==> src/rtl/comparator_pkg.sv <==
`default_nettype none
// ============================================================================
// Module      : comparator_pkg
// Description : Shared result encoding and flag mapping for the comparator.
// Revision    : 1.0
// ============================================================================
package comparator_pkg;

    localparam int CMP_MAX_WIDTH = 32;

    typedef enum logic [1:0] {
        CMP_LT = 2'd0,
        CMP_EQ = 2'd1,
        CMP_GT = 2'd2
    } cmp_result_e;

    typedef struct packed {
        logic lt;
        logic eq;
        logic gt;
    } cmp_flags_t;

    function automatic cmp_flags_t to_flags(input cmp_result_e res);
        cmp_flags_t f;
        f = '0;
        case (res)
            CMP_LT:  f.lt = 1'b1;
            CMP_EQ:  f.eq = 1'b1;
            CMP_GT:  f.gt = 1'b1;
            default: f = '0;
        endcase
        return f;
    endfunction

endpackage
`default_nettype wire

==> src/rtl/comparator_slice.sv <==
`default_nettype none
// ============================================================================
// Module      : comparator_slice
// Description : One-bit cell of an MSB-first magnitude compare cascade.
// Revision    : 1.0
// ============================================================================
module comparator_slice
    import comparator_pkg::*;
#(
    parameter bit INVERT = 1'b0
) (
    input  logic lt_in,
    input  logic eq_in,
    input  logic gt_in,
    input  logic a_bit,
    input  logic b_bit,
    output logic lt_out,
    output logic eq_out,
    output logic gt_out
);

    logic w_a_wins;
    logic w_b_wins;

    // A set sign bit means a smaller two's-complement value, so the
    // signed MSB cell swaps which operand wins.
    assign w_a_wins = INVERT ? (~a_bit & b_bit) : (a_bit & ~b_bit);
    assign w_b_wins = INVERT ? (a_bit & ~b_bit) : (~a_bit & b_bit);

    // Once a more significant bit has decided the order, it is passed through.
    assign gt_out = gt_in | (eq_in & w_a_wins);
    assign lt_out = lt_in | (eq_in & w_b_wins);
    assign eq_out = eq_in & ~(a_bit ^ b_bit);

endmodule
`default_nettype wire

==> src/rtl/comparator.sv <==
`default_nettype none
// ============================================================================
// Module      : comparator
// Description : Registered unsigned/signed magnitude comparator, 1-cycle latency.
// Revision    : 1.0
// ============================================================================
module comparator
    import comparator_pkg::*;
#(
    parameter int WIDTH  = 2,
    parameter int SIGNED = 0
) (
    input  logic             clk,
    input  logic             rst,
    input  logic             in_valid,
    input  logic [WIDTH-1:0] A,
    input  logic [WIDTH-1:0] B,
    output logic             out_valid,
    output logic             A_less_B,
    output logic             A_equal_B,
    output logic             A_greater_B
);

    // Index WIDTH is the cascade seed ("equal so far"); index 0 is the result.
    logic [WIDTH:0] w_lt;
    logic [WIDTH:0] w_eq;
    logic [WIDTH:0] w_gt;

    cmp_result_e w_result;
    cmp_flags_t  w_flags;

    logic       r_out_valid;
    cmp_flags_t r_flags;

    assign w_lt[WIDTH] = 1'b0;
    assign w_eq[WIDTH] = 1'b1;
    assign w_gt[WIDTH] = 1'b0;

    for (genvar i = WIDTH - 1; i >= 0; i--) begin : g_slice
        comparator_slice #(
            .INVERT ((SIGNED != 0) && (i == WIDTH - 1))
        ) u_slice (
            .lt_in  (w_lt[i+1]),
            .eq_in  (w_eq[i+1]),
            .gt_in  (w_gt[i+1]),
            .a_bit  (A[i]),
            .b_bit  (B[i]),
            .lt_out (w_lt[i]),
            .eq_out (w_eq[i]),
            .gt_out (w_gt[i])
        );
    end

    always_comb begin
        w_result = CMP_EQ;
        if (w_lt[0]) begin
            w_result = CMP_LT;
        end else if (w_gt[0]) begin
            w_result = CMP_GT;
        end
        w_flags = to_flags(w_result);
    end

    // Flags only update on a valid sample so they hold while idle.
    always_ff @(posedge clk) begin
        if (rst) begin
            r_out_valid <= 1'b0;
            r_flags     <= '0;
        end else begin
            r_out_valid <= in_valid;
            if (in_valid) begin
                r_flags <= w_flags;
            end
        end
    end

    assign out_valid   = r_out_valid;
    assign A_less_B    = r_flags.lt;
    assign A_equal_B   = r_flags.eq;
    assign A_greater_B = r_flags.gt;

endmodule
`default_nettype wire

==> config.mk <==
export PLATFORM = asap7
export DESIGN_NAME = comparator
export DESIGN_NICKNAME = d
export VERILOG_FILES = /design/src/rtl/comparator_pkg.sv /design/src/rtl/comparator_slice.sv /design/src/rtl/comparator.sv
export SDC_FILE = /design/constraint.sdc
export NUM_CORES = 1
export LEC_CHECK = 0
export BUFFER_PORTS_ARGS = -buffer_cell BUFx2_ASAP7_75t_R
export CAP_MARGIN = 30
export CORE_AREA = 2 2 6.1 6.3
export CORNER = TC
export DETAILED_ROUTE_END_ITERATION = 8
export DIE_AREA = 0 0 8.1 8.3
export SLEW_MARGIN = 20
export SYNTH_ARGS = -nofsm -noshare
export SYNTH_HDL_FRONTEND = slang
export SYNTH_SLANG_ARGS = --single-unit
==> constraint.sdc <==
# times in ps, capacitances in fF
create_clock -name clk -period 130 [get_ports clk]
set_input_delay 32.5 -clock clk [delete_from_list [all_inputs] [get_ports clk]]
set_output_delay 32.5 -clock clk [all_outputs]
set_load 1 [all_outputs]
-- Word level (Yosys, flattened, before mapping)
Cells that the tools add are included.
W data, S select, Z words.
- output and inout bits: 4
- bits in registers: 4
- input port bits: 7
- word-level logic and storage cells: 26
- bitwise operators: 14
- eq/ne operators: 2
- reductions and logical operators: 1
- mux-type cells: 5
- operators by type and width (kind ; number):
    $and A1 B1 Y1 ; 6
    $not A1 Y1 ; 5
    $mux W2 ; 2
    $mux W1 ; 3
    $eq A2 B1 Y1 const B ; 1
    $eq A2 B2 Y1 const B ; 1
    $logic_not A2 Y1 ; 1
    $or A1 B1 Y1 ; 2
    $xor A1 B1 Y1 ; 1

-- Depth between registers and ports, before layout
Gate-level depths: netlist (run 1).
- word-level depth: 8
- gate-level depth with buffers: 4
- depth with buffers taken out: 4

-- Hierarchy
Synthesis (run 1) repeated with hierarchy kept, for this count alone.
- cell total of the unflattened synthesis: 36
- area total of the unflattened synthesis: 4.243 um^2
- by module, submodules not included (module ; seq. area each (um^2) ; area an instance (um^2) ; cells an instance ; times used):
    comparator ; 1.166 ; 2.581 ; 22 ; 1
    comparator_slice ; 0.000 ; 0.831 ; 7 ; 2

-- Worst setup path after synthesis (run 1)
Ideal clock, no wire load.
- path type: input to register
- start: in in_valid
- end: reg r_flags (netlist bit A_equal_B)
- library setup time: 20.1 ps
- stages: 4
- data arrival time: 105.4 ps
- slack: 4.4 ps
- required time: 109.9 ps
- buffers on the path: 0
- path through: INVx2 -> AO221x1 -> OAI21x1 -> OA211x2
- RTL lines (element ; RTL line ; source):
    start, declared ; comparator.sv:15 ; input logic in_valid,
    end signal, assigned ; comparator.sv:72 ; r_flags <= w_flags;
    end, declared ; comparator.sv:33 ; cmp_flags_t r_flags;

-- Final worst setup path (run 1)
- start: reg r_flags (netlist bit A_greater_B)
- end: out A_greater_B
- RTL lines (element ; RTL line ; source):
    end, declared ; comparator.sv:21 ; output logic A_greater_B
No word-level cell between the ends.

==> results_dict.tcl, run 1 <==
set metrics [dict create \
    grt_pass1_vias 237 \
    ff2ff_path_depth 4 \
    io_pins 11 \
    crit_slowest_cell "DFFHQNx1" \
    cts_root_buf "BUFx2" \
    arrival_ps 116 \
    drc 0 \
    rr_endpoint "A_less_B" \
    syn_area_um2 2.87 \
    fin_ws_ps -18.3 \
    place_congestion 0.479 \
    endpoint_kind "primary output" \
    power_density_nw_per_um2 19300 \
    cts_tree "done" \
    p_leak_nw 4.22 \
    crit_type "register to primary output" \
    hold_depth 3 \
    die_w_um 8.10 \
    synth_seq_area_share 0.406 \
    h-tree-depth 1 \
    clock-sinks 4 \
    design.core.area_um2 16.2 \
    rsz0062_at_grt "yes" \
    crit-reg2reg-launch "A_less_B" \
    num_antenna_cells 0 \
    outcome "finished, violations left" \
    dpl.hpwl_um 58.1 \
    grt.total_usage 0.0139 \
    final_hold_viol_count 0 \
    die_h_um 8.30 \
    ir_drop_mv 3.32 \
    avgSynthCellArea_um2 0.120 \
    wire_per_inst_um 0.877 \
    grt_pass1_wl_um 106 \
    drive_gt1_frac 0.698 \
    setup_viol 5 \
    synthCells 24 \
    setup_tns_ps -64.0 \
    cp_cell_sequence "INVx1 -> BUFx3" \
    port_buffers 10 \
    ys_seq_elements 4 \
    hp-class "input pin to register" \
    maxSlewViolCount 0 \
    synth_cell_types 12 \
    min_period_over_period 1.14 \
    r2r_slack_ps -0.5 \
    overflow 0 \
    layout.nets 52 \
    clock_path_buffers 2 \
    numCtsBuffers 3 \
    synthToLayoutAreaGrowth_pct 83.8 \
    critPathLaunchType "register" \
    via_per_inst 3.41 \
    crit_fanout 2 \
    fmax_mhz 6740 \
    min_from "rst" \
    wirelength_um 64 \
    min_to "A_greater_B" \
    utilization 0.326 \
    required_ps 98 \
    drt_iter0_drc 4 \
    period_minus_slack_ps 148 \
    cpPeakStageDelay_ps 52 \
    finClkSkew_ps 0 \
    synth_warnings 1 \
    violations "setup timing" \
    grt_max_degree 5 \
    row_count 15 \
    start_util 0.177 \
    postRouteAntennaNets 0 \
    via_count 249 \
    cap_viol_max_count 0 \
    die-area_um2 67.2 \
    clock_latency_ps 34 \
    path_clk_slew_ps 9 \
    relSlewSlack 0.923 \
    dr.pass1.iters 2 \
    synth_nets 31 \
    worstMarginPinSlew_ps 24.6 \
]
[cell type report]
class / instances / area, um2
clock buffer: 3 / 0.219
inverter: 8 / 0.394
sequential: 4 / 1.17
timing repair buffer: 16 / 1.31
fill: 89 / 10.9
tap: 30 / 0.875
multi-input combinational: 12 / 1.31
[worst max-delay path: cells and delay by family (launching register included)]
family | cells | cell delay, ps
buf+inv | 2 | 30
flops | 1 | 52
[worst max path at each step]
| stage | startpoint | to | slack (ps) | depth (start not counted) |
|---|---|---|---|---|
| detailed placement | A[0] | A_equal_B | -17 | 5 |
| finish | A_greater_B | A_greater_B | -18 | 2 |
| CTS | A_greater_B | A_greater_B | -20 | 2 |
| floorplan | in_valid | A_equal_B | 4 | 4 |
| global placement | A[0] | A_equal_B | -17 | 5 |
| global route | A_greater_B | A_greater_B | -23 | 2 |
[layout by cell type (no fill, tap or decap), drive strengths merged]
cell type,count
AOI21,1
AO21,1
INV,8
DFFHQN,4
OA211,1
MAJ,2
OA21,2
OAI21,1
OR2,1
AND2,2
AO221,1
BUF,19
[where the power goes]
part	internal [mW]	switching, mW
Clock	0.0231	0.0137
Combinational	0.0153	0.00950
Sequential	0.0393	0.000933
Total	0.0778	0.0241
[cell families after synthesis]
kind of cell / after synthesis / share of synthesized area
fa+ha+maj: 2 / 0.0914
buf+inv: 8 / 0.137
flops: 4 / 0.406
simple gates: 3 / 0.0914
compound gates: 7 / 0.274
[Yosys cell counts (all sizes together)]
cell,number,area share
INV,8,0.14
DFFHQN,4,0.41
AND2,2,0.061
MAJ,2,0.091
OA21,2,0.071
AO21,1,0.030
AO221,1,0.051
AOI21,1,0.041
OA211,1,0.041
OAI21,1,0.041
OR2,1,0.030
[stage by stage]
stage          total power [mW]  worst slack (ps)  cells  hold slack (ps)  cell area (um2)
6_report                  0.102             -18.3     73             23.5             5.28
5_1_grt                   0.106             -23.0     73             24.2             5.28
4_1_cts                   0.102             -19.5     72             22.9             5.19
3_5_place_dp             0.0626             -17.1     67             60.1             4.74
3_3_place_gp             0.0625             -16.6     67             60.1             4.74
2_1_floorplan            0.0524              4.45     24             29.0             2.87
[sequential cells by signal (all words and copies together) (netlist names)]
name,flops
out_valid,1
A_less_B,1
A_equal_B,1
A_greater_B,1
[layer usage]
| metal | vias up | wire, um | GRT usage |
|---|---|---|---|
| M3 | 17 | 20 | 0.0172 |
| M2 | 113 | 26 | 0.0253 |
| M4 | 5 | 10 | 0.0126 |
| M6 | 0 | 0 | 0 |
| M5 | 0 | 7 | 0.0162 |
| M7 | - | 0 | 0 |
| M1 | 114 | - | - |
[repair_timing]
item                       CTS  global route
hold buffers                 0             0
setup buffers                2             1
gates resized for setup      4             0
setup endpoints to repair    4             5
No activity file was read; power rests on OpenSTA's default activity.
==> run 2: changes to the inputs <==
--- a/config.mk
+++ b/config.mk
@@ -11,7 +11,9 @@
 export CORNER = TC
 export DETAILED_ROUTE_END_ITERATION = 8
 export DIE_AREA = 0 0 8.1 8.3
+export PLACE_DENSITY = 0.41
 export SLEW_MARGIN = 20
 export SYNTH_ARGS = -nofsm -noshare
 export SYNTH_HDL_FRONTEND = slang
 export SYNTH_SLANG_ARGS = --single-unit
+export TNS_END_PERCENT = 10
==> run 2 against run 1 <==
The flow still finishes with violations (setup timing). Cell count down 2.7%. Hold slack got worse by 0.30 ps. First-iteration DRC count rose by 25%. Sequential share of layout area rose by 0.76 points. Clock skew did not move. Clock power barely moved. Non-clock buffer count is 2 lower. Sequential cell count did not move. Global-route usage down 0.083 points. Total power shrank 1.4%.
==> results_dict.tcl, run 2 (synthesis gave the netlist of run 1 again) <==
set metrics [dict create \
    design.core.area_um2 16.2 \
    hp-class "input pin to register" \
    start_util 0.177 \
    via_count 233 \
    r2r_slack_ps 0.9 \
    crit_slowest_cell "DFFHQNx1" \
    seq_power_share 0.401 \
    clock_path_buffers 2 \
    crit-reg2reg-launch "A_less_B" \
    die-area_um2 67.2 \
    violations "setup timing" \
    relSlewSlack 0.924 \
    clkPwrFrac 0.368 \
    cpPeakStageDelay_ps 52 \
    utilization 0.315 \
    drive_gt1_frac 0.683 \
    row_count 15 \
    ir_drop_mv 4.01 \
    grt.total_usage 0.0130 \
    maxSlewViolCount 0 \
    fin_ws_ps -18.1 \
    drt_iter0_drc 5 \
    power_density_nw_per_um2 19700 \
    finClkSkew_ps 0 \
    drc 0 \
    setup_tns_ps -61.9 \
    die_w_um 8.10 \
    via_per_inst 3.28 \
    cp_cell_sequence "INVx1 -> BUFx3" \
    rsz0062_at_grt "yes" \
    layout_commonest_cell "BUFx2" \
    layout.nets 50 \
    overflow 0 \
    min_period_over_period 1.14 \
    worstMarginPinSlew_ps 24.5 \
    postRouteAntennaNets 0 \
    clock_latency_ps 34 \
    dr.pass1.iters 2 \
    place_congestion 0.465 \
    final_hold_viol_count 0 \
    clock-sinks 4 \
    grt_pass1_wl_um 107 \
    port_buffers 10 \
    wire_per_inst_um 0.915 \
    required_ps 98 \
    outcome "finished, violations left" \
    cts_tree "done" \
    grt_pass1_vias 250 \
    fmax_mhz 6750 \
    p_leak_nw 3.98 \
    layout_common_cells "9 x BUFx2, 8 x BUFx3, 5 x INVx1, 4 x DFFHQNx1, 3 x INVx2" \
    place_ws_ps -18.4 \
    hold_buffers 0 \
    power.switching_mw 0.0240 \
    wirelength_um 65 \
    internal-power_mw 0.0765 \
    cap_viol_max_count 0 \
    setup_viol 4 \
    synthToLayoutAreaGrowth_pct 77.7 \
    swShare 0.239 \
    die_h_um 8.30 \
    total_power_mw 0.100 \
    crit_type "register to primary output" \
    cp_top_family "flip-flops" \
    dpl.hpwl_um 62.9 \
    critPathLaunchType "register" \
    whs_ps 23.2 \
    critPathLaunch "A_greater_B" \
    io_pins 11 \
    h-tree-depth 1 \
    cts_root_buf "BUFx2" \
    endpoint_kind "primary output" \
    path_buf_inv 2 \
    min_from "rst" \
    p_comb_frac 0.231 \
    period_minus_slack_ps 148 \
    arrival_ps 116 \
    numCtsBuffers 3 \
    num_antenna_cells 0 \
    crit_fanout 2 \
    grt_max_degree 5 \
    path_clk_slew_ps 10 \
]
[run 2: cell count changes in the layout (fill, tap and decap cells not counted)]
cell | before | now
BUFx3 | 10 | 8
[run 2: per-stage QoR]
step           area (um2)  cells
2_1_floorplan        2.87     24
3_3_place_gp         4.65     66
3_5_place_dp         4.65     66
4_1_cts              5.02     70
5_1_grt              5.10     71
6_report             5.10     71
[run 2: final timing paths]
path | to | cells past startpoint
setup reg to reg | A_less_B | 4
hold / removal | A_greater_B | 3
setup / recovery | A_greater_B | 2
hold reg to reg | A_greater_B | 2
[run 2: cell type report]
| class | count | area [um2] |
|---|---|---|
| clock buffer | 3 | 0.219 |
| timing repair buffer | 14 | 1.14 |
| tap | 30 | 0.875 |
| inverter | 8 | 0.394 |
| multi-input combinational | 12 | 1.31 |
| fill | 91 | 11.1 |
| sequential | 4 | 1.17 |
[run 2: repair_timing]
item / in CTS / in global routing
endpoints found under the setup margin: 4 / 4
gates cloned: 0 / 0
gates resized for setup: 4 / 0
setup buffers: 1 / 1
[run 2: power groups by stage]
| stage | clock network [mW] | registers (mW) | logic (mW) |
|---|---|---|---|
| after detailed placement | 0 | 0.0411 | 0.0209 |
| after CTS | 0.0379 | 0.0403 | 0.0228 |
| after global routing | 0.0394 | 0.0403 | 0.0245 |
| after global placement | 0 | 0.0411 | 0.0207 |
| final | 0.0370 | 0.0402 | 0.0232 |
| after floorplan | 0 | 0.0410 | 0.0114 |
[run 2: worst min-delay path, stage by stage]
cell and delay [ps]:
BUFx2 14, AO21x1 15, AOI21x1 7
[run 2: routing by layer]
metal | vias to the layer above | wire (um) | GRT usage
M5 | 0 | 5 | 0.0124
M3 | 14 | 24 | 0.0223
M7 | - | 0 | 0
M6 | 0 | 0 | 0
M1 | 110 | - | -
M2 | 103 | 26 | 0.0228
M4 | 6 | 8 | 0.00780
==> run 3: changes to the inputs <==
--- a/config.mk
+++ b/config.mk
@@ -11,9 +11,11 @@
 export CORNER = TC
 export DETAILED_ROUTE_END_ITERATION = 8
 export DIE_AREA = 0 0 8.1 8.3
-export PLACE_DENSITY = 0.41
+export PLACE_DENSITY = 0.5
 export SLEW_MARGIN = 20
 export SYNTH_ARGS = -nofsm -noshare
 export SYNTH_HDL_FRONTEND = slang
+export SYNTH_HIERARCHICAL = 1
+export SYNTH_MINIMUM_KEEP_SIZE = 0
 export SYNTH_SLANG_ARGS = --single-unit
 export TNS_END_PERCENT = 10
==> run 3 against run 2 <==
Hold slack gained 8.7 ps. Highest routed layer unchanged. Sequential cell count did not move. Register-to-register slack improved by 14 ps. Global-route usage grew 0.22 points. Critical path depth is 5 higher. Largest cell class unchanged. The run still ends with setup timing unresolved. First-iteration DRC count fell by 100%.
==> results_dict.tcl, run 3 <==
set metrics [dict create \
    m2Wirelength_um 20 \
    avgSynthCellArea_um2 0.115 \
    dr.pass1.iters 1 \
    postRouteAntennaNets 0 \
    fin_ws_ps -40.6 \
    period_minus_slack_ps 171 \
    dr_wl_m4_um 4 \
    numCtsBuffers 3 \
    rsz0062_at_grt "yes" \
    layout_commonest_cell "INVx1" \
    dpl.hpwl_um 63.2 \
    layout.nets 63 \
    endpoint_kind "register" \
    dpl_cell_area_um2 5.92 \
    route.m3.wl_um 28 \
    arrival_ps 190 \
    power_density_nw_per_um2 15900 \
    drc 0 \
    clock_latency_ps 34 \
    hp-class "input pin to register" \
    synthToLayoutAreaGrowth_pct 71.4 \
    p_leak_nw 5.59 \
    n_fill_cell 95 \
    final_hold_viol_count 0 \
    start_util 0.242 \
    place_congestion 0.470 \
    finClkSkew_ps 0 \
    cp_top_family "simple AND/OR/NAND/NOR gates" \
    crit_slowest_cell "OR4x2" \
    setup_viol 7 \
    io_pins 11 \
    wirelength_um 67 \
    via_per_inst 3.57 \
    die_w_um 8.10 \
    crit-reg2reg-launch "A_greater_B" \
    crit_path_frequent_cell "AND2x4" \
    grt_pass1_wl_um 119 \
    syn_area_um2 3.92 \
    setup_tns_ps -145 \
    outcome "finished, violations left" \
    synth_warnings 34 \
    ir_drop_mv 4.92 \
    grt_pass1_vias 323 \
    drive_gt1_frac 0.574 \
    synthCells 34 \
    port_buffers 10 \
    fin_area_um2 6.72 \
    wire_per_inst_um 0.798 \
    violations "setup timing" \
    crit_type "input pin to register" \
    crit_fanout 3 \
    via_count 300 \
    grt.total_usage 0.0152 \
    place_ws_ps -86.9 \
    path_clk_slew_ps 9 \
    critPathLaunchType "input pin" \
    path_buf_inv 1 \
    worstMarginPinSlew_ps 27.2 \
    relSlewSlack 0.915 \
    critPathLaunch "B[1]" \
    min_from "in_valid" \
    die-area_um2 67.2 \
    cap_viol_max_count 0 \
    grt_max_degree 6 \
    fmax_mhz 5860 \
    clock-sinks 4 \
    cpPeakStageDelay_ps 49 \
    min_period_over_period 1.31 \
    total_power_mw 0.107 \
    num_antenna_cells 0 \
    drt_iter0_drc 0 \
    cts_root_buf "BUFx2" \
    row_count 15 \
    design.core.area_um2 16.2 \
    clock_path_buffers 2 \
    h-tree-depth 1 \
    cp_cell_sequence "BUFx12f -> XNOR2x1 -> AND2x4 -> AND2x4 -> AO21x2 -> OR4x2 -> NAND2x2" \
    required_ps 149 \
    maxSlewViolCount 0 \
    cts_tree "done" \
    overflow 0 \
    die_h_um 8.30 \
    layout_common_cells "10 x INVx1, 8 x BUFx3, 7 x BUFx2, 4 x DFFHQNx1, 3 x TIEHIx1" \
]
==> run 3: timing repair <==
item | in CTS | in global routing
gates resized for setup | 13 | 0
setup endpoints to repair | 7 | 7
hold buffers | 0 | 0
setup buffers | 1 | 0
pin swaps | 5 | 1
gates cloned | 0 | 0
==> run 3: layout make-up <==
type / count / area (um2) / area share
timing repair buffer: 14 / 1.52 / 0.226
tie: 5 / 0.219 / 0.0325
clock buffer: 3 / 0.219 / 0.0325
inverter: 11 / 0.510 / 0.0759
multi-input combinational: 17 / 2.22 / 0.330
sequential: 4 / 1.17 / 0.174
tap: 30 / 0.875 / 0.130
==> run 3: worst paths after layout <==
| path | end | slack [ps] | cells past startpoint |
|---|---|---|---|
| worst max-delay path | A_greater_B | -41 | 7 |
| worst min-delay path | A_equal_B | 32 | 3 |
| worst max register to register | A_greater_B | 15 | 2 |
| worst min register to register | A_equal_B | 64 | 2 |
==> run 3: per-layer routing <==
layer	part of all wire	GRT usage	vias up
M6	0	0	0
M1	-	-	137
M7	0	0	-
M3	0.42	0.0260	16
M5	0.21	0.0212	0
M4	0.060	0.0108	9
M2	0.30	0.0196	138
==> run 3: worst min-delay path, cell delays in order <==
cell     delay (ps)
BUFx2            18
OR3x1            19
NAND2x2           8
==> run 3: metrics by stage <==
stage / cells / util / hold slack, ps
2_1_floorplan: 37 / - / 39.5
3_3_place_gp: 80 / 0.366 / 64.3
3_5_place_dp: 80 / 0.366 / 64.4
4_1_cts: 84 / 0.415 / 31.5
5_1_grt: 84 / 0.415 / 32.4
6_report: 84 / 0.415 / 31.9
==> run 3: report_power, final <==
group          internal, mW  total [mW]  leakage, nW  switching [mW]
sequential           0.0390      0.0400        0.899        0.000958
combinational        0.0194      0.0307         4.49          0.0113
clock                0.0231      0.0363        0.205          0.0132
total                0.0816       0.107         5.59          0.0255
